[src/rtl/fifo_wr_arbiter.sv]
// Round-robin burst arbiter that shares the single write port of a FIFO among NREQ producers.
// Optional per-requester accepted-word counters are enabled with FIFO_WR_ARBITER_STAT_EN.
module fifo_wr_arbiter #(
    parameter int NREQ       = 4,
    parameter int DW         = 8,
    parameter int BURST      = 4,
    parameter int FIFO_DEPTH = 16
) (
    input  logic                          clk,
    input  logic                          reset,
    input  logic [NREQ-1:0]               req_valid,
    input  logic [NREQ*DW-1:0]            req_data,
    output logic [NREQ-1:0]               req_ready,
    input  logic                          fifo_full,
    input  logic [$clog2(FIFO_DEPTH):0]   fifo_counter,
    output logic                          fifo_wr_en,
    output logic [DW-1:0]                 fifo_d_in,
    output logic [NREQ-1:0]               grant,
`ifdef FIFO_WR_ARBITER_STAT_EN
    input  logic                          stat_clr,
    output logic [NREQ*16-1:0]            stat_words,
`endif
    output logic                          busy
);

    localparam int PW = (NREQ > 1) ? $clog2(NREQ) : 1;
    localparam int CW = $clog2(FIFO_DEPTH) + 1;

    typedef enum logic {
        S_IDLE,
        S_BURST
    } state_t;

    state_t          state_q, state_d;
    logic [PW-1:0]   rr_ptr_q, rr_ptr_d;
    logic [PW-1:0]   idx_q, idx_d;
    logic [3:0]      beat_q, beat_d;
    logic [NREQ-1:0] grant_q, grant_d;
    logic            wr_en_q, wr_en_d;
    logic [DW-1:0]   d_in_q, d_in_d;

    logic            can_write;
    logic            xfer;
    logic            found;
    logic [PW-1:0]   pick;
    logic [PW:0]     cand;
    logic            cur_valid;
    logic [DW-1:0]   cur_data;

    // A registered write still in flight will consume the last free slot.
    assign can_write  = !fifo_full && !(wr_en_q && fifo_counter == CW'(FIFO_DEPTH - 1));
    assign req_ready  = (state_q == S_BURST && can_write) ? grant_q : '0;
    assign xfer       = |(req_valid & req_ready);
    assign grant      = grant_q;
    assign fifo_wr_en = wr_en_q;
    assign fifo_d_in  = d_in_q;
    assign busy       = (state_q == S_BURST);

    always_comb begin
        found = 1'b0;
        pick  = '0;
        cand  = '0;
        for (int off = 0; off < NREQ; off++) begin
            cand = {1'b0, rr_ptr_q} + (PW+1)'(off);
            if (cand >= (PW+1)'(NREQ)) begin
                cand = cand - (PW+1)'(NREQ);
            end
            if (!found && req_valid[cand[PW-1:0]]) begin
                found = 1'b1;
                pick  = cand[PW-1:0];
            end
        end
    end

    always_comb begin
        cur_valid = 1'b0;
        cur_data  = '0;
        for (int i = 0; i < NREQ; i++) begin
            if (idx_q == PW'(i)) begin
                cur_valid = req_valid[i];
                cur_data  = req_data[i*DW +: DW];
            end
        end
    end

    always_comb begin
        state_d  = state_q;
        rr_ptr_d = rr_ptr_q;
        idx_d    = idx_q;
        beat_d   = beat_q;
        grant_d  = grant_q;
        wr_en_d  = xfer;
        d_in_d   = xfer ? cur_data : d_in_q;
        case (state_q)
            S_IDLE: begin
                if (found) begin
                    grant_d  = NREQ'(1) << pick;
                    idx_d    = pick;
                    rr_ptr_d = (pick == PW'(NREQ - 1)) ? '0 : pick + 1'b1;
                    beat_d   = '0;
                    state_d  = S_BURST;
                end
            end
            S_BURST: begin
                // A stalled but still-valid requester keeps its grant and beat.
                if (xfer) begin
                    if (beat_q == 4'(BURST - 1)) begin
                        grant_d = '0;
                        beat_d  = '0;
                        state_d = S_IDLE;
                    end else begin
                        beat_d = beat_q + 4'd1;
                    end
                end else if (!cur_valid) begin
                    grant_d = '0;
                    beat_d  = '0;
                    state_d = S_IDLE;
                end
            end
            default: begin
                grant_d = '0;
                state_d = S_IDLE;
            end
        endcase
    end

    always_ff @(posedge clk or negedge reset) begin
        if (!reset) begin
            state_q  <= S_IDLE;
            rr_ptr_q <= '0;
            idx_q    <= '0;
            beat_q   <= '0;
            grant_q  <= '0;
            wr_en_q  <= 1'b0;
            d_in_q   <= '0;
        end else begin
            state_q  <= state_d;
            rr_ptr_q <= rr_ptr_d;
            idx_q    <= idx_d;
            beat_q   <= beat_d;
            grant_q  <= grant_d;
            wr_en_q  <= wr_en_d;
            d_in_q   <= d_in_d;
        end
    end

`ifdef FIFO_WR_ARBITER_STAT_EN
    logic [NREQ-1:0] accept;
    assign accept = req_valid & req_ready;

    // Saturating counters; a clear takes priority over a same-cycle accept.
    for (genvar g = 0; g < NREQ; g++) begin : g_stat
        logic [15:0] cnt_q, cnt_d;

        always_comb begin
            cnt_d = cnt_q;
            if (stat_clr) begin
                cnt_d = '0;
            end else if (accept[g] && cnt_q != 16'hFFFF) begin
                cnt_d = cnt_q + 16'd1;
            end
        end

        always_ff @(posedge clk or negedge reset) begin
            if (!reset) begin
                cnt_q <= '0;
            end else begin
                cnt_q <= cnt_d;
            end
        end

        assign stat_words[g*16 +: 16] = cnt_q;
    end
`endif

endmodule

[config.mk]
export PLATFORM = asap7
export DESIGN_NAME = fifo_wr_arbiter
export DESIGN_NICKNAME = d
export VERILOG_FILES = /design/src/rtl/fifo_wr_arbiter.sv
export SDC_FILE = /design/constraint.sdc
export NUM_CORES = 1
export LEC_CHECK = 0
export BUFFER_PORTS_ARGS = -buffer_cell BUFx2_ASAP7_75t_R
export CELL_PAD_IN_SITES_DETAIL_PLACEMENT = 1
export CELL_PAD_IN_SITES_GLOBAL_PLACEMENT = 2
export CORE_UTILIZATION = 31
export CORNER = TC
export CTS_BUF_LIST = BUFx2_ASAP7_75t_R BUFx4_ASAP7_75t_R BUFx8_ASAP7_75t_R
export CTS_CLUSTER_SIZE = 10
export DETAILED_ROUTE_END_ITERATION = 7
export PLACE_DENSITY = 0.81
export SYNTH_ARGS = -nofsm -noshare
export SYNTH_HDL_FRONTEND = slang
export SYNTH_SLANG_ARGS = --single-unit
export TNS_END_PERCENT = 10
[constraint.sdc]
# times in ps, capacitances in fF
create_clock -name clk -period 377 [get_ports clk]
set_input_delay 18.85 -clock clk [delete_from_list [all_inputs] [get_ports clk]]
set_output_delay 18.85 -clock clk [all_outputs]
set_load 3 [all_outputs]
======== Yosys cells after proc, flatten, opt, wreduce, memory -nomap -nowiden ========
Cells that the tools add are included.
word-level totals
  logic and storage cells ................. 96
  input bits .............................. 44
  bits in registers ....................... 22
  output and inout bits ................... 18
operators by class
  add/sub/neg operators ................... 9
  shift operators ......................... 1
  bitwise logic cells ..................... 2
  $lt $le $gt $ge ......................... 8
  eq/ne operators ......................... 9
  multiplexer cells ....................... 44
  reductions and logical operators ........ 16
operators by type and width
  cell                   number
  $mux W4                8
  $mux W8                4
  $mux W2                9
  $mux W1                16
  $pmux W4 S2            2
  $lt A2 B3 Y1 const B   4
  $ge A3 B3 Y1 const B   3
  $bmux W1 S2            4
  $sub A2 B1 Y2 const B  4
  $add A2 B2 Y3 const B  2
  $eq A2 B2 Y1 const B   3
  $logic_and A1 B1 Y1    6
  $eq A5 B4 Y1 const B   1
  $logic_not A1 Y1       5
  $add A4 B1 Y4 const B  1
  $and A4 B4 Y4          1
  $eq A4 B2 Y1 const B   1
  $reduce_and A2 Y1      2
  $reduce_or A4 Y1       1
  $shl A1 B2 Y4 const A  1
  $add A2 B1 Y3 const B  1
  $ge A2 B3 Y1 const B   1
  $ne A3 B2 Y1 const B   1
  $ne A3 B3 Y1 const B   1
  7 further kinds        7

======== Logic depth before layout (Yosys ltp) ========
Gate-level depths: netlist (run 1).
  depth in word-level cells ............... 17
  gate-level depth with buffers ........... 7
  mapped depth without buffers ............ 7

======== Worst setup path after synthesis (run 1) ========
Ideal clock, no wire load.
  path type ............................... reg-to-reg
  from .................................... register grant_q[0], in the netlist grant[0]
  to ...................................... register beat_q[2]
  slack ................................... 82.5 ps
  path buffers ............................ 0
  arrival time ............................ 267.3 ps
  cell stages (with the launch flop) ...... 8
  required time ........................... 349.8 ps
  clock period less this slack ............ 294.5 ps
  path through ............................ DFFASRHQNx1 -> INVx1 -> AOI22x1 -> AO211x2 -> INVx2 -> OR4x1 -> OA211x2 -> OAI22x1
between the ends
  word-level cells in the longest chain between the ends .. 5
RTL lines
  element                                           RTL line  source
  start: declaration                                38        logic [NREQ-1:0] grant_q, grant_d;
  start signal: assignment                          141       grant_q <= grant_d;
  $mux W4 *                                         52        assign req_ready = (state_q == S_BURST && can_write) ? grant_q : '0;
  $and A4 B4 Y4 *                                   53        assign xfer = |(req_valid & req_ready);
  $reduce_or A4 Y1 *                                53
  $mux W4 or $ne A3 B3 Y1 (tied branches)           --
  $pmux W4 S2 or $reduce_and A2 Y1 (tied branches)  --
  end signal: assignment                            140       beat_q <= beat_d;
  end: declaration                                  37        logic [3:0] beat_q, beat_d;
Mark *: on every way between the ends. The rest lies on a longest branch, timed or not.
A chain may end at the register's enable or synchronous reset.

======== Worst setup path after layout (run 1) ========
Same ends and word-level chain as after synthesis.

==> impl_metrics.prom, run 1 <==
# TYPE chip_impl_metric gauge
chip_impl_info{name="run_status",value="complete, no violations"} 1
chip_impl_metric{name="postRouteAntennaNets",unit=""} 0
chip_impl_metric{name="gr_usage_total",unit="%"} 5.83
chip_impl_metric{name="timing.max_slew.rel_slack",unit="%"} 68.4
chip_impl_metric{name="final_layout_size_suffix_gt1_share",unit="%"} 39.5
chip_impl_info{name="setup_repair_after_global_routing_missed_its_margin",value="no"} 1
chip_impl_info{name="grt_busiest_layer",value="M2"} 1
chip_impl_metric{name="cpPeakStageDelay",unit="ps"} 76
chip_impl_metric{name="critPathRequiredTime",unit="ps"} 408
chip_impl_metric{name="largest_voltage_drop_on_the_vdd_net",unit="V"} 0.00217
chip_impl_metric{name="clk_latency",unit="ps"} 50
chip_impl_metric{name="dp_hpwl",unit="um"} 413
chip_impl_metric{name="p_leak",unit="nW"} 19.8
chip_impl_metric{name="boundaryPins",unit=""} 62
chip_impl_metric{name="yosysWarningCount",unit=""} 1
chip_impl_metric{name="cts-buffers-inserted",unit=""} 3
chip_impl_metric{name="cts.reportedPaths.clkPinSlew",unit="ps"} 38
chip_impl_metric{name="achievable-frequency",unit="MHz"} 3160
chip_impl_metric{name="grt_use_m3",unit="%"} 11.1
chip_impl_metric{name="minimum_clock_period_after_layout",unit="ps"} 316
chip_impl_metric{name="areaGrowthSynthToFinish",unit="%"} 33.2
chip_impl_metric{name="number_of_inserted_diodes",unit=""} 0
chip_impl_metric{name="syn_inst",unit=""} 183
chip_impl_info{name="end_kind",value="flop"} 1
chip_impl_info{name="critical_path_cell_list",value="INVx1 > AOI22x1 > AO211x2 > INVx2 > OR4x1 > OA211x2 > OAI22x1"} 1
chip_impl_metric{name="tritoncts_num_sinks",unit=""} 22
chip_impl_metric{name="clock_skew",unit="ps"} 4.61
chip_impl_metric{name="placed_cell_area",unit="um^2"} 29.1
chip_impl_metric{name="std_cell_rows",unit=""} 31
chip_impl_metric{name="globalRoutem4Util",unit="%"} 2.90
chip_impl_metric{name="die_width",unit="um"} 10.5
chip_impl_metric{name="timing_max_transition_violations_final",unit=""} 0
chip_impl_metric{name="die_area",unit="um^2"} 110
chip_impl_metric{name="synth_area",unit="um^2"} 22.2
chip_impl_metric{name="fin_tns_setup",unit="ps"} 0
chip_impl_metric{name="numPortBuffers",unit=""} 61
chip_impl_info{name="holdCritPathClass",value="input pin to asynchronous set/reset pin"} 1
chip_impl_metric{name="clockBufferDepth",unit=""} 2
chip_impl_metric{name="core_area",unit="um^2"} 70.5
chip_impl_metric{name="drt-pass1-iter-count",unit=""} 2
chip_impl_metric{name="ff2ff_path_depth",unit=""} 7
chip_impl_metric{name="avgRoutedWirePerCell",unit="um"} 1.55
chip_impl_info{name="setup.worst_path.start_class",value="flop"} 1
chip_impl_metric{name="routed_wirelength",unit="um"} 510
chip_impl_metric{name="worst-slew-pin-transition",unit="ps"} 101
chip_impl_metric{name="cts_max_level",unit=""} 1
chip_impl_metric{name="ys_seq_area_share",unit="%"} 37.5
chip_impl_metric{name="post_cts.repair.setup_buffers",unit=""} 0
chip_impl_metric{name="hold_violations",unit=""} 0
chip_impl_metric{name="m2_resource_use_gr",unit="%"} 12.0
chip_impl_info{name="start_to_end_type_of_the_worst_setup_path",value="flop to flop"} 1
chip_impl_metric{name="number_of_library_cell_types_mapped_by_synthesis",unit=""} 24
chip_impl_metric{name="postSynthAreaPerCell",unit="um^2"} 0.122
chip_impl_metric{name="detailroute.via_count",unit=""} 1835
chip_impl_metric{name="remaining_drc_errors",unit=""} 0
chip_impl_metric{name="starting_utilization_of_the_core_area",unit="%"} 31.6
chip_impl_metric{name="wire_length_of_the_first_global_routing_pass",unit="um"} 823
chip_impl_metric{name="pin_count_of_the_biggest_net_entering_global_routing",unit=""} 32
chip_impl_metric{name="globalRoute.totalOverflow",unit=""} 0
chip_impl_metric{name="max_cap_viol_count",unit=""} 0
chip_impl_metric{name="postLayoutCellArea",unit="um^2"} 29.6
chip_impl_metric{name="grt_pass1_vias",unit=""} 1849
chip_impl_metric{name="die_height",unit="um"} 10.5
chip_impl_metric{name="place_congestion",unit=""} 0.547
chip_impl_metric{name="number_of_drc_markers_in_iteration_0",unit=""} 30
chip_impl_metric{name="final.fill_count",unit=""} 505
chip_impl_metric{name="flip_flop_and_latch_count_after_synthesis",unit=""} 22
chip_impl_metric{name="critical_path_arrival",unit="ps"} 347
chip_impl_metric{name="report.final.setup_viol",unit=""} 0
chip_impl_metric{name="layout.core_utilization",unit="%"} 42.0
chip_impl_metric{name="route.detailed.vias_per_inst",unit=""} 5.59
chip_impl_info{name="crit_path_top_delay_cell",value="DFFASRHQNx1_ASAP7_75t_R"} 1
chip_impl_metric{name="power_density",unit="mW/mm^2"} 14300
chip_impl_info{name="cts_root_buffer",value="BUFx2_ASAP7_75t_R"} 1
chip_impl_metric{name="final_min_period_over_clock_period",unit="%"} 83.8
chip_impl_metric{name="path_max_fanout",unit=""} 11
chip_impl_metric{name="setup.reg_to_reg.worst_slack",unit="ps"} 61
chip_impl_metric{name="finish.net_count",unit=""} 311
chip_impl_info{name="cts_tree",value="built"} 1
[worst paths after layout]
kind	startpoint	end
min	reset	grant[1]$_DFFE_PN0P_
max	grant[0]$_DFFE_PN0P_	beat_q[2]$_DFFE_PN0P_
max reg2reg	grant[0]$_DFFE_PN0P_	beat_q[2]$_DFFE_PN0P_
max in group asynchronous	reset	idx_q[0]$_DFFE_PN0P_
min reg2reg	fifo_d_in[2]$_DFFE_PN0P_	fifo_d_in[2]$_DFFE_PN0P_
min in group clk	req_data[26]	fifo_d_in[2]$_DFFE_PN0P_
[per-stage QoR]
stage | setup WS, ps | power [mW] | hold slack, ps | cells
final | 61.0 | 0.423 | 4.70 | 328
after global routing | 52.3 | 0.442 | 5.75 | 328
after CTS | 60.2 | 0.426 | 7.70 | 328
after detailed placement | 63.5 | 0.389 | 38.0 | 322
after global placement | 67.6 | 0.388 | 38.2 | 322
after floorplan | 82.5 | 0.336 | -2.31 | 204
[registers in the layout, summed over array words and instances, names as in the netlist]
register	flops
beat_q	4
busy	1
fifo_d_in	8
fifo_wr_en	1
grant	4
idx_q	2
rr_ptr_q	2
[what timing repair did]
item / 4_1_cts / 5_1_grt
gates resized for setup: 0 / 0
hold endpoints to repair: 22 / 0
hold buffers: 2 / 0
[cell usage in the layout (no fill, tap or decap), drive strengths merged]
cell type / count
OR3: 8
NAND2: 21
AO211: 1
AOI21: 2
AO32: 1
OA211: 19
OR4: 2
DFFASRHQN: 22
AOI22: 3
OAI22: 5
OR5: 1
NOR2: 5
AO21: 11
INV: 45
AND2: 4
OR2: 4
OAI21: 10
OA21: 3
BUF: 70
AND5: 1
XNOR2: 1
TIEHI: 22
AND3: 5
[kinds of logic after synthesis]
group / count (synthesis) / share of synthesized area [%]
AO/OA/AOI/OAI: 55 / 28.8
buffers and inverters: 53 / 11.6
other: 1 / 0.197
flip-flops: 22 / 37.5
AND/OR/NAND/NOR: 51 / 21.2
XOR/XNOR: 1 / 0.721
[routing by layer]
layer  wire (um)  vias to the layer above  share of wire [%]
M1             -                      746                  -
M2           197                      957                 39
M3           226                      102                 44
M4            62                       30                 12
M5            25                        0                4.9
M6             0                        0                  0
M7             0                        -                  0
[report_power, final]
part	switching, mW	total [mW]	internal [mW]
clock	0.0222	0.0393	0.0171
combinational	0.134	0.252	0.118
sequential	0.0294	0.132	0.103
total	0.186	0.423	0.237
[cell type report]
type	count	area (um^2)	area share, %
clock buffer	4	0.394	1.33
tie	22	0.962	3.25
timing repair buffer	66	4.86	16.4
multi-input combinational	107	11.3	38.1
inverter	45	2.00	6.74
sequential	22	8.34	28.1
tap	62	1.81	6.10
[synthesized netlist by cell type]
cell	instances	area [um^2]
INVx1_ASAP7_75t_R	43	1.88
DFFASRHQNx1_ASAP7_75t_R	22	8.34
NAND2x1_ASAP7_75t_R	21	1.84
OA211x2_ASAP7_75t_R	19	2.22
AO21x1_ASAP7_75t_R	11	0.962
OAI21x1_ASAP7_75t_R	10	1.17
BUFx2_ASAP7_75t_R	8	0.583
OR3x1_ASAP7_75t_R	8	0.700
AND3x1_ASAP7_75t_R	5	0.437
NOR2x1_ASAP7_75t_R	5	0.437
OAI22x1_ASAP7_75t_R	5	0.729
AND2x2_ASAP7_75t_R	4	0.350
OR2x2_ASAP7_75t_R	4	0.350
AOI22x1_ASAP7_75t_R	3	0.437
OA21x2_ASAP7_75t_R	3	0.306
AOI21x1_ASAP7_75t_R	2	0.233
INVx2_ASAP7_75t_R	2	0.117
OR4x1_ASAP7_75t_R	2	0.204
AND5x2_ASAP7_75t_R	1	0.292
AO211x2_ASAP7_75t_R	1	0.233
AO32x1_ASAP7_75t_R	1	0.117
OR5x1_ASAP7_75t_R	1	0.117
TIEHIx1_ASAP7_75t_R	1	0.0437
XNOR2x2_ASAP7_75t_R	1	0.160
[critical path, delay by kind of cell, from the launching register on]
| kind | cells | cell delay, ps |
|---|---|---|
| AOI/OAI and AO/OA | 4 | 117 |
| buffers and inverters | 2 | 44 |
| DFF | 1 | 76 |
| and+or+nand+nor | 1 | 60 |
Power figures use the tool's default switching activity.
==> run 2: changes to the inputs <==
==> constraint.sdc (replaced) <==
# times in ps, capacitances in fF
create_clock -name clk -period 310 [get_ports clk]
set_input_delay 15.5 -clock clk [delete_from_list [all_inputs] [get_ports clk]]
set_output_delay 15.5 -clock clk [all_outputs]
set_load 3 [all_outputs]
==> run 2 against run 1 <==
Non-clock buffer count up 5. Sequential power up 19%. Die area is the same. Critical path type unchanged. Largest cell class unchanged. Cell area rose by 1.5%. Sequential share of layout area down 0.41 points.
==> impl_metrics.prom, run 2 (synthesis gave the netlist of run 1 again) <==
# TYPE chip_impl_metric gauge
chip_impl_metric{name="critPathRequiredTime",unit="ps"} 339
chip_impl_metric{name="detailroute.via_count",unit=""} 1864
chip_impl_metric{name="path_buf_inv",unit=""} 2
chip_impl_metric{name="starting_utilization_of_the_core_area",unit="%"} 31.6
chip_impl_metric{name="number_of_inserted_diodes",unit=""} 0
chip_impl_metric{name="routed_wirelength",unit="um"} 529
chip_impl_metric{name="holdBufCountCts",unit=""} 2
chip_impl_metric{name="clock_skew",unit="ps"} 4.48
chip_impl_metric{name="dp_hpwl",unit="um"} 426
chip_impl_metric{name="route.detailed.vias_per_inst",unit=""} 5.60
chip_impl_metric{name="number_of_drc_markers_in_iteration_0",unit=""} 32
chip_impl_metric{name="ff_latch_area",unit="um^2"} 8.34
chip_impl_metric{name="cts_max_level",unit=""} 1
chip_impl_metric{name="minimum_clock_period_after_layout",unit="ps"} 287
chip_impl_info{name="cts_root_buffer",value="BUFx2_ASAP7_75t_R"} 1
chip_impl_metric{name="grt_pass1_vias",unit=""} 1928
chip_impl_metric{name="timing.max_slew.rel_slack",unit="%"} 68.8
chip_impl_metric{name="clockBufferDepth",unit=""} 2
chip_impl_metric{name="dpl.cell_count",unit=""} 327
chip_impl_metric{name="achievable-frequency",unit="MHz"} 3480
chip_impl_info{name="cts_tree",value="built"} 1
chip_impl_metric{name="gr_usage_total",unit="%"} 6.15
chip_impl_metric{name="cts.reportedPaths.clkPinSlew",unit="ps"} 37
chip_impl_info{name="holdCritPathClass",value="input pin to asynchronous set/reset pin"} 1
chip_impl_metric{name="post_cts.repair.setup_buffers",unit=""} 0
chip_impl_metric{name="die_area",unit="um^2"} 110
chip_impl_metric{name="drt-pass1-iter-count",unit=""} 2
chip_impl_metric{name="boundaryPins",unit=""} 62
chip_impl_metric{name="remaining_drc_errors",unit=""} 0
chip_impl_metric{name="stdcell_count",unit=""} 333
chip_impl_metric{name="worst-slew-pin-transition",unit="ps"} 99.7
chip_impl_metric{name="report.final.setup_viol",unit=""} 0
chip_impl_metric{name="postRouteAntennaNets",unit=""} 0
chip_impl_metric{name="cts-buffers-inserted",unit=""} 3
chip_impl_metric{name="core_area",unit="um^2"} 70.5
chip_impl_metric{name="worst_hold_slack",unit="ps"} 5.58
chip_impl_metric{name="cts_resized",unit=""} 0
chip_impl_info{name="layout_commonest_cell",value="BUFx2_ASAP7_75t_R"} 1
chip_impl_info{name="end_kind",value="flop"} 1
chip_impl_metric{name="clk_latency",unit="ps"} 48
chip_impl_metric{name="cpPeakStageDelay",unit="ps"} 75
chip_impl_metric{name="max_cap_viol_count",unit=""} 0
chip_impl_metric{name="final.fill_count",unit=""} 515
chip_impl_metric{name="areaGrowthSynthToFinish",unit="%"} 35.2
chip_impl_metric{name="largest_register_ffs",unit=""} 8
chip_impl_metric{name="report.power.total",unit="mW"} 0.524
chip_impl_metric{name="route.m4.wl",unit="um"} 50
chip_impl_metric{name="dpl_worst_slack",unit="ps"} 26.5
chip_impl_metric{name="routedLengthm2",unit="um"} 197
chip_impl_metric{name="tritoncts_num_sinks",unit=""} 22
chip_impl_metric{name="std_cell_rows",unit=""} 31
chip_impl_metric{name="finish.net_count",unit=""} 316
chip_impl_metric{name="timing_max_transition_violations_final",unit=""} 0
chip_impl_metric{name="die_width",unit="um"} 10.5
chip_impl_metric{name="fin_tns_setup",unit="ps"} 0
chip_impl_info{name="crit_path_top_delay_cell",value="DFFASRHQNx1_ASAP7_75t_R"} 1
chip_impl_metric{name="setup_ws",unit="ps"} 22.7
chip_impl_metric{name="hold_violations",unit=""} 0
chip_impl_metric{name="critical_path_arrival",unit="ps"} 317
chip_impl_metric{name="avgRoutedWirePerCell",unit="um"} 1.59
chip_impl_metric{name="power_density",unit="mW/mm^2"} 17400
chip_impl_info{name="setup_repair_after_global_routing_missed_its_margin",value="no"} 1
chip_impl_metric{name="combined_area_of_the_multi_input_logic_cells",unit="um^2"} 11.3
chip_impl_metric{name="m3WireLength",unit="um"} 255
chip_impl_info{name="run_status",value="complete, no violations"} 1
chip_impl_metric{name="p_leak",unit="nW"} 20.5
chip_impl_metric{name="final_layout_size_suffix_gt1_share",unit="%"} 40.6
chip_impl_metric{name="place_congestion",unit=""} 0.552
chip_impl_metric{name="final_min_period_over_clock_period",unit="%"} 92.7
chip_impl_metric{name="wire_length_of_the_first_global_routing_pass",unit="um"} 881
chip_impl_metric{name="layout.core_utilization",unit="%"} 42.7
chip_impl_metric{name="placed_cell_area",unit="um^2"} 29.5
chip_impl_info{name="setup.worst_path.start_class",value="flop"} 1
chip_impl_metric{name="globalRoute.totalOverflow",unit=""} 0
chip_impl_metric{name="numPortBuffers",unit=""} 61
chip_impl_info{name="worst_path_dominant_cell_family",value="compound AO/OA/AOI/OAI gates"} 1
chip_impl_metric{name="largest_voltage_drop_on_the_vdd_net",unit="V"} 0.00316
chip_impl_info{name="start_to_end_type_of_the_worst_setup_path",value="flop to flop"} 1
chip_impl_info{name="most_frequent_cells_in_the_layout",value="BUFx2_ASAP7_75t_R (66), INVx1_ASAP7_75t_R (43), DFFASRHQNx1_ASAP7_75t_R (22), TIEHIx1_ASAP7_75t_R (22), NAND2x1_ASAP7_75t_R (21)"} 1
chip_impl_metric{name="die_height",unit="um"} 10.5
chip_impl_metric{name="pin_count_of_the_biggest_net_entering_global_routing",unit=""} 34
chip_impl_metric{name="postLayoutCellArea",unit="um^2"} 30.1
chip_impl_info{name="critical_path_cell_list",value="INVx1 > AOI22x1 > AO211x2 > INVx2 > OR4x1 > OA211x2 > OAI22x1"} 1
chip_impl_metric{name="path_max_fanout",unit=""} 6
-- run 2: changes by cell type in the layout (fill, tap and decap cells not counted) --
cell,delta
BUFx3_ASAP7_75t_R,+5
-- run 2: layout make-up --
class | instances | share of cell area (%)
Clock buffer | 4 | 1.31
Sequential cell | 22 | 27.7
Multi-Input combinational cell | 107 | 37.5
Timing Repair Buffer | 71 | 17.6
Tie cell | 22 | 3.20
Tap cell | 62 | 6.01
Inverter | 45 | 6.64
-- run 2: final timing paths --
kind | end | startpoint | slack, ps | depth (start not counted)
max in group asynchronous | idx_q[1]$_DFFE_PN0P_ | reset | 278 | 3
setup reg to reg | beat_q[2]$_DFFE_PN0P_ | grant[3]$_DFFE_PN0P_ | 23 | 7
setup / recovery | beat_q[2]$_DFFE_PN0P_ | grant[3]$_DFFE_PN0P_ | 23 | 7
hold / removal | grant[1]$_DFFE_PN0P_ | reset | 6 | 3
hold reg to reg | fifo_d_in[4]$_DFFE_PN0P_ | fifo_d_in[4]$_DFFE_PN0P_ | 54 | 1
min in group clk | fifo_d_in[2]$_DFFE_PN0P_ | req_data[26] | 12 | 5
-- run 2: tightest hold or removal path, delay by kind of cell --
kind	cells	cell delay [ps]
buffers and inverters	3	78
-- run 2: layer usage --
layer | track usage [%] | up-vias | share of wire (%)
M1 | - | 756 | -
M2 | 12.6 | 986 | 37
M3 | 12.3 | 95 | 48
M4 | 2.79 | 27 | 9.5
M5 | 2.33 | 0 | 4.9
M6 | 0 | 0 | 0
M7 | 0 | - | 0
-- run 2: where the power goes --
group	total [mW]	internal [mW]	leakage, nW	switching [mW]
Combinational	0.320	0.151	16.4	0.169
Sequential	0.157	0.125	3.65	0.0324
Clock	0.0465	0.0208	0.443	0.0257
Total	0.524	0.297	20.5	0.227
==> run 3: changes to the inputs <==
==> constraint.sdc (replaced) <==
# times in ps, capacitances in fF
create_clock -name clk -period 310 [get_ports clk]
set_input_delay 46.5 -clock clk [delete_from_list [all_inputs] [get_ports clk]]
set_output_delay 46.5 -clock clk [all_outputs]
set_load 3 [all_outputs]
==> run 3 against run 2 <==
Die area unchanged. Flip-flop and latch count unchanged. Power grew 0.14%. Worst setup slack improved by 4.4 ps. Utilization decreased by 0.33 points. Cell area down 0.78%. Largest cell class unchanged.
==> impl_metrics.prom, run 3 (synthesis gave the netlist of run 1 again) <==
# TYPE chip_impl_metric gauge
chip_impl_info{name="run_status",value="complete, no violations"} 1
chip_impl_metric{name="wire_length_of_the_first_global_routing_pass",unit="um"} 835
chip_impl_metric{name="stdcell_count",unit=""} 330
chip_impl_metric{name="grt_pass1_vias",unit=""} 1796
chip_impl_metric{name="cts-buffers-inserted",unit=""} 3
chip_impl_metric{name="setup.reg_to_reg.worst_slack",unit="ps"} 27
chip_impl_info{name="cts_root_buffer",value="BUFx2_ASAP7_75t_R"} 1
chip_impl_metric{name="final.fill_count",unit=""} 509
chip_impl_metric{name="boundaryPins",unit=""} 62
chip_impl_metric{name="clockBufferDepth",unit=""} 2
chip_impl_info{name="cts_tree",value="built"} 1
chip_impl_metric{name="p_leak",unit="nW"} 20.1
chip_impl_info{name="regToRegStartpoint",value="grant[1]$_DFFE_PN0P_"} 1
chip_impl_metric{name="remaining_drc_errors",unit=""} 0
chip_impl_info{name="r2r-end",value="grant[0]$_DFFE_PN0P_"} 1
chip_impl_info{name="holdCritPathClass",value="input pin to asynchronous set/reset pin"} 1
chip_impl_metric{name="tritoncts_num_sinks",unit=""} 22
chip_impl_info{name="crit_start",value="grant[1]$_DFFE_PN0P_"} 1
chip_impl_metric{name="dpl_worst_slack",unit="ps"} 23.4
chip_impl_info{name="layout_commonest_cell",value="BUFx2_ASAP7_75t_R"} 1
chip_impl_metric{name="cts.reportedPaths.clkPinSlew",unit="ps"} 38
chip_impl_metric{name="critPathRequiredTime",unit="ps"} 342
chip_impl_metric{name="power_density",unit="mW/mm^2"} 17600
chip_impl_metric{name="critical_path_arrival",unit="ps"} 315
chip_impl_metric{name="final_layout_size_suffix_gt1_share",unit="%"} 39.9
chip_impl_metric{name="starting_utilization_of_the_core_area",unit="%"} 31.6
chip_impl_metric{name="detailroute.via_count",unit=""} 1798
chip_impl_metric{name="holdBufCountCts",unit=""} 0
chip_impl_metric{name="timing_max_transition_violations_final",unit=""} 0
chip_impl_metric{name="avgRoutedWirePerCell",unit="um"} 1.58
chip_impl_metric{name="worst-slew-pin-transition",unit="ps"} 102
chip_impl_metric{name="dpl.cell_count",unit=""} 326
chip_impl_metric{name="globalRoute.totalOverflow",unit=""} 0
chip_impl_metric{name="drt-pass1-iter-count",unit=""} 3
chip_impl_info{name="start_to_end_type_of_the_worst_setup_path",value="flop to flop"} 1
chip_impl_info{name="setup.worst_path.start_class",value="flop"} 1
chip_impl_metric{name="cts_max_level",unit=""} 1
chip_impl_metric{name="dp_hpwl",unit="um"} 425
chip_impl_metric{name="std_cell_rows",unit=""} 31
chip_impl_metric{name="areaGrowthSynthToFinish",unit="%"} 34.1
chip_impl_metric{name="largest_voltage_drop_on_the_vdd_net",unit="V"} 0.00341
chip_impl_metric{name="cts_resized",unit=""} 0
chip_impl_metric{name="postRouteAntennaNets",unit=""} 0
chip_impl_metric{name="gr_usage_total",unit="%"} 5.90
chip_impl_metric{name="max_cap_viol_count",unit=""} 0
chip_impl_metric{name="number_of_drc_markers_in_iteration_0",unit=""} 29
chip_impl_metric{name="core_area",unit="um^2"} 70.5
chip_impl_metric{name="largest_register_ffs",unit=""} 8
chip_impl_metric{name="path_max_fanout",unit=""} 13
chip_impl_metric{name="routed_wirelength",unit="um"} 522
chip_impl_metric{name="place_congestion",unit=""} 0.572
chip_impl_metric{name="timing.max_slew.rel_slack",unit="%"} 68.1
chip_impl_info{name="most_frequent_cells_in_the_layout",value="BUFx2_ASAP7_75t_R (64), INVx1_ASAP7_75t_R (43), DFFASRHQNx1_ASAP7_75t_R (22), TIEHIx1_ASAP7_75t_R (22), NAND2x1_ASAP7_75t_R (21)"} 1
chip_impl_info{name="setup_repair_after_global_routing_missed_its_margin",value="no"} 1
chip_impl_metric{name="finish.net_count",unit=""} 313
chip_impl_metric{name="numPortBuffers",unit=""} 61
chip_impl_metric{name="die_width",unit="um"} 10.5
chip_impl_metric{name="report.final.setup_viol",unit=""} 0
chip_impl_metric{name="post_cts.repair.setup_buffers",unit=""} 0
chip_impl_metric{name="ff2ff_path_depth",unit=""} 7
chip_impl_metric{name="die_height",unit="um"} 10.5
chip_impl_metric{name="clk_latency",unit="ps"} 48
chip_impl_metric{name="number_of_inserted_diodes",unit=""} 0
chip_impl_metric{name="pin_count_of_the_biggest_net_entering_global_routing",unit=""} 34
chip_impl_metric{name="final_min_period_over_clock_period",unit="%"} 91.3
chip_impl_metric{name="die_area",unit="um^2"} 110
chip_impl_metric{name="minimum_clock_period_after_layout",unit="ps"} 283
chip_impl_metric{name="setup_ws",unit="ps"} 27.1
chip_impl_metric{name="layout.core_utilization",unit="%"} 42.3
chip_impl_metric{name="fin_tns_setup",unit="ps"} 0
chip_impl_info{name="end_kind",value="flop"} 1
chip_impl_metric{name="achievable-frequency",unit="MHz"} 3530
chip_impl_metric{name="route.detailed.vias_per_inst",unit=""} 5.45
chip_impl_metric{name="clock_skew",unit="ps"} 3.72
chip_impl_metric{name="hold_violations",unit=""} 0
run 3: cell count changes in the layout (fill, tap and decap cells not counted):
| cell | change |
|---|---|
| BUFx2_ASAP7_75t_R | -2 |
| BUFx3_ASAP7_75t_R | -1 |
run 3: layout make-up:
class | count | area (um^2) | area share, %
timing repair buffer | 68 | 5.06 | 17.0
multi-input combinational | 107 | 11.3 | 37.8
tap | 62 | 1.81 | 6.06
clock buffer | 4 | 0.394 | 1.32
inverter | 45 | 2.00 | 6.69
sequential | 22 | 8.34 | 27.9
tie | 22 | 0.962 | 3.22
run 3: worst max-delay path by stage:
stage | slack (ps) | cells after the start | end
floorplan | 16 | 7 | beat_q[2]$_DFFE_PN0P_
global placement | 26 | 8 | grant[1]$_DFFE_PN0P_
detailed placement | 23 | 8 | grant[0]$_DFFE_PN0P_
CTS | 26 | 7 | grant[0]$_DFFE_PN0P_
global route | 18 | 7 | grant[0]$_DFFE_PN0P_
finish | 27 | 7 | grant[0]$_DFFE_PN0P_
run 3: metal layers:
metal / wire [um] / global-route usage, % / vias up
M1: - / - / 750
M2: 205 / 12.0 / 938
M3: 250 / 12.0 / 85
M4: 43 / 2.61 / 25
M5: 22 / 2.22 / 0
M6: 0 / 0 / 0
M7: 0 / 0 / -
run 3: report_power, final:
part           switching [mW]  total, mW  internal [mW]
clock network          0.0259     0.0467         0.0208
logic                   0.169      0.321          0.152
registers              0.0324      0.157          0.125
run 3: per-stage QoR:
stage | power (mW) | area, um^2 | hold slack (ps)
2_1_floorplan | 0.408 | 23.2 | 25.3
3_3_place_gp | 0.483 | 29.5 | 56.5
3_5_place_dp | 0.486 | 29.5 | 56.9
4_1_cts | 0.531 | 29.8 | 5.90
5_1_grt | 0.549 | 29.8 | 4.45
6_report | 0.524 | 29.8 | 4.34
run 3: critical path, cell delays in order (launching register included):
cell and delay (ps):
DFFASRHQNx1_ASAP7_75t_R 78, INVx1_ASAP7_75t_R 23, AOI22x1_ASAP7_75t_R 17, AO211x2_ASAP7_75t_R 28
BUFx3_ASAP7_75t_R 29, AO21x1_ASAP7_75t_R 34, AND3x1_ASAP7_75t_R 36, OAI22x1_ASAP7_75t_R 20
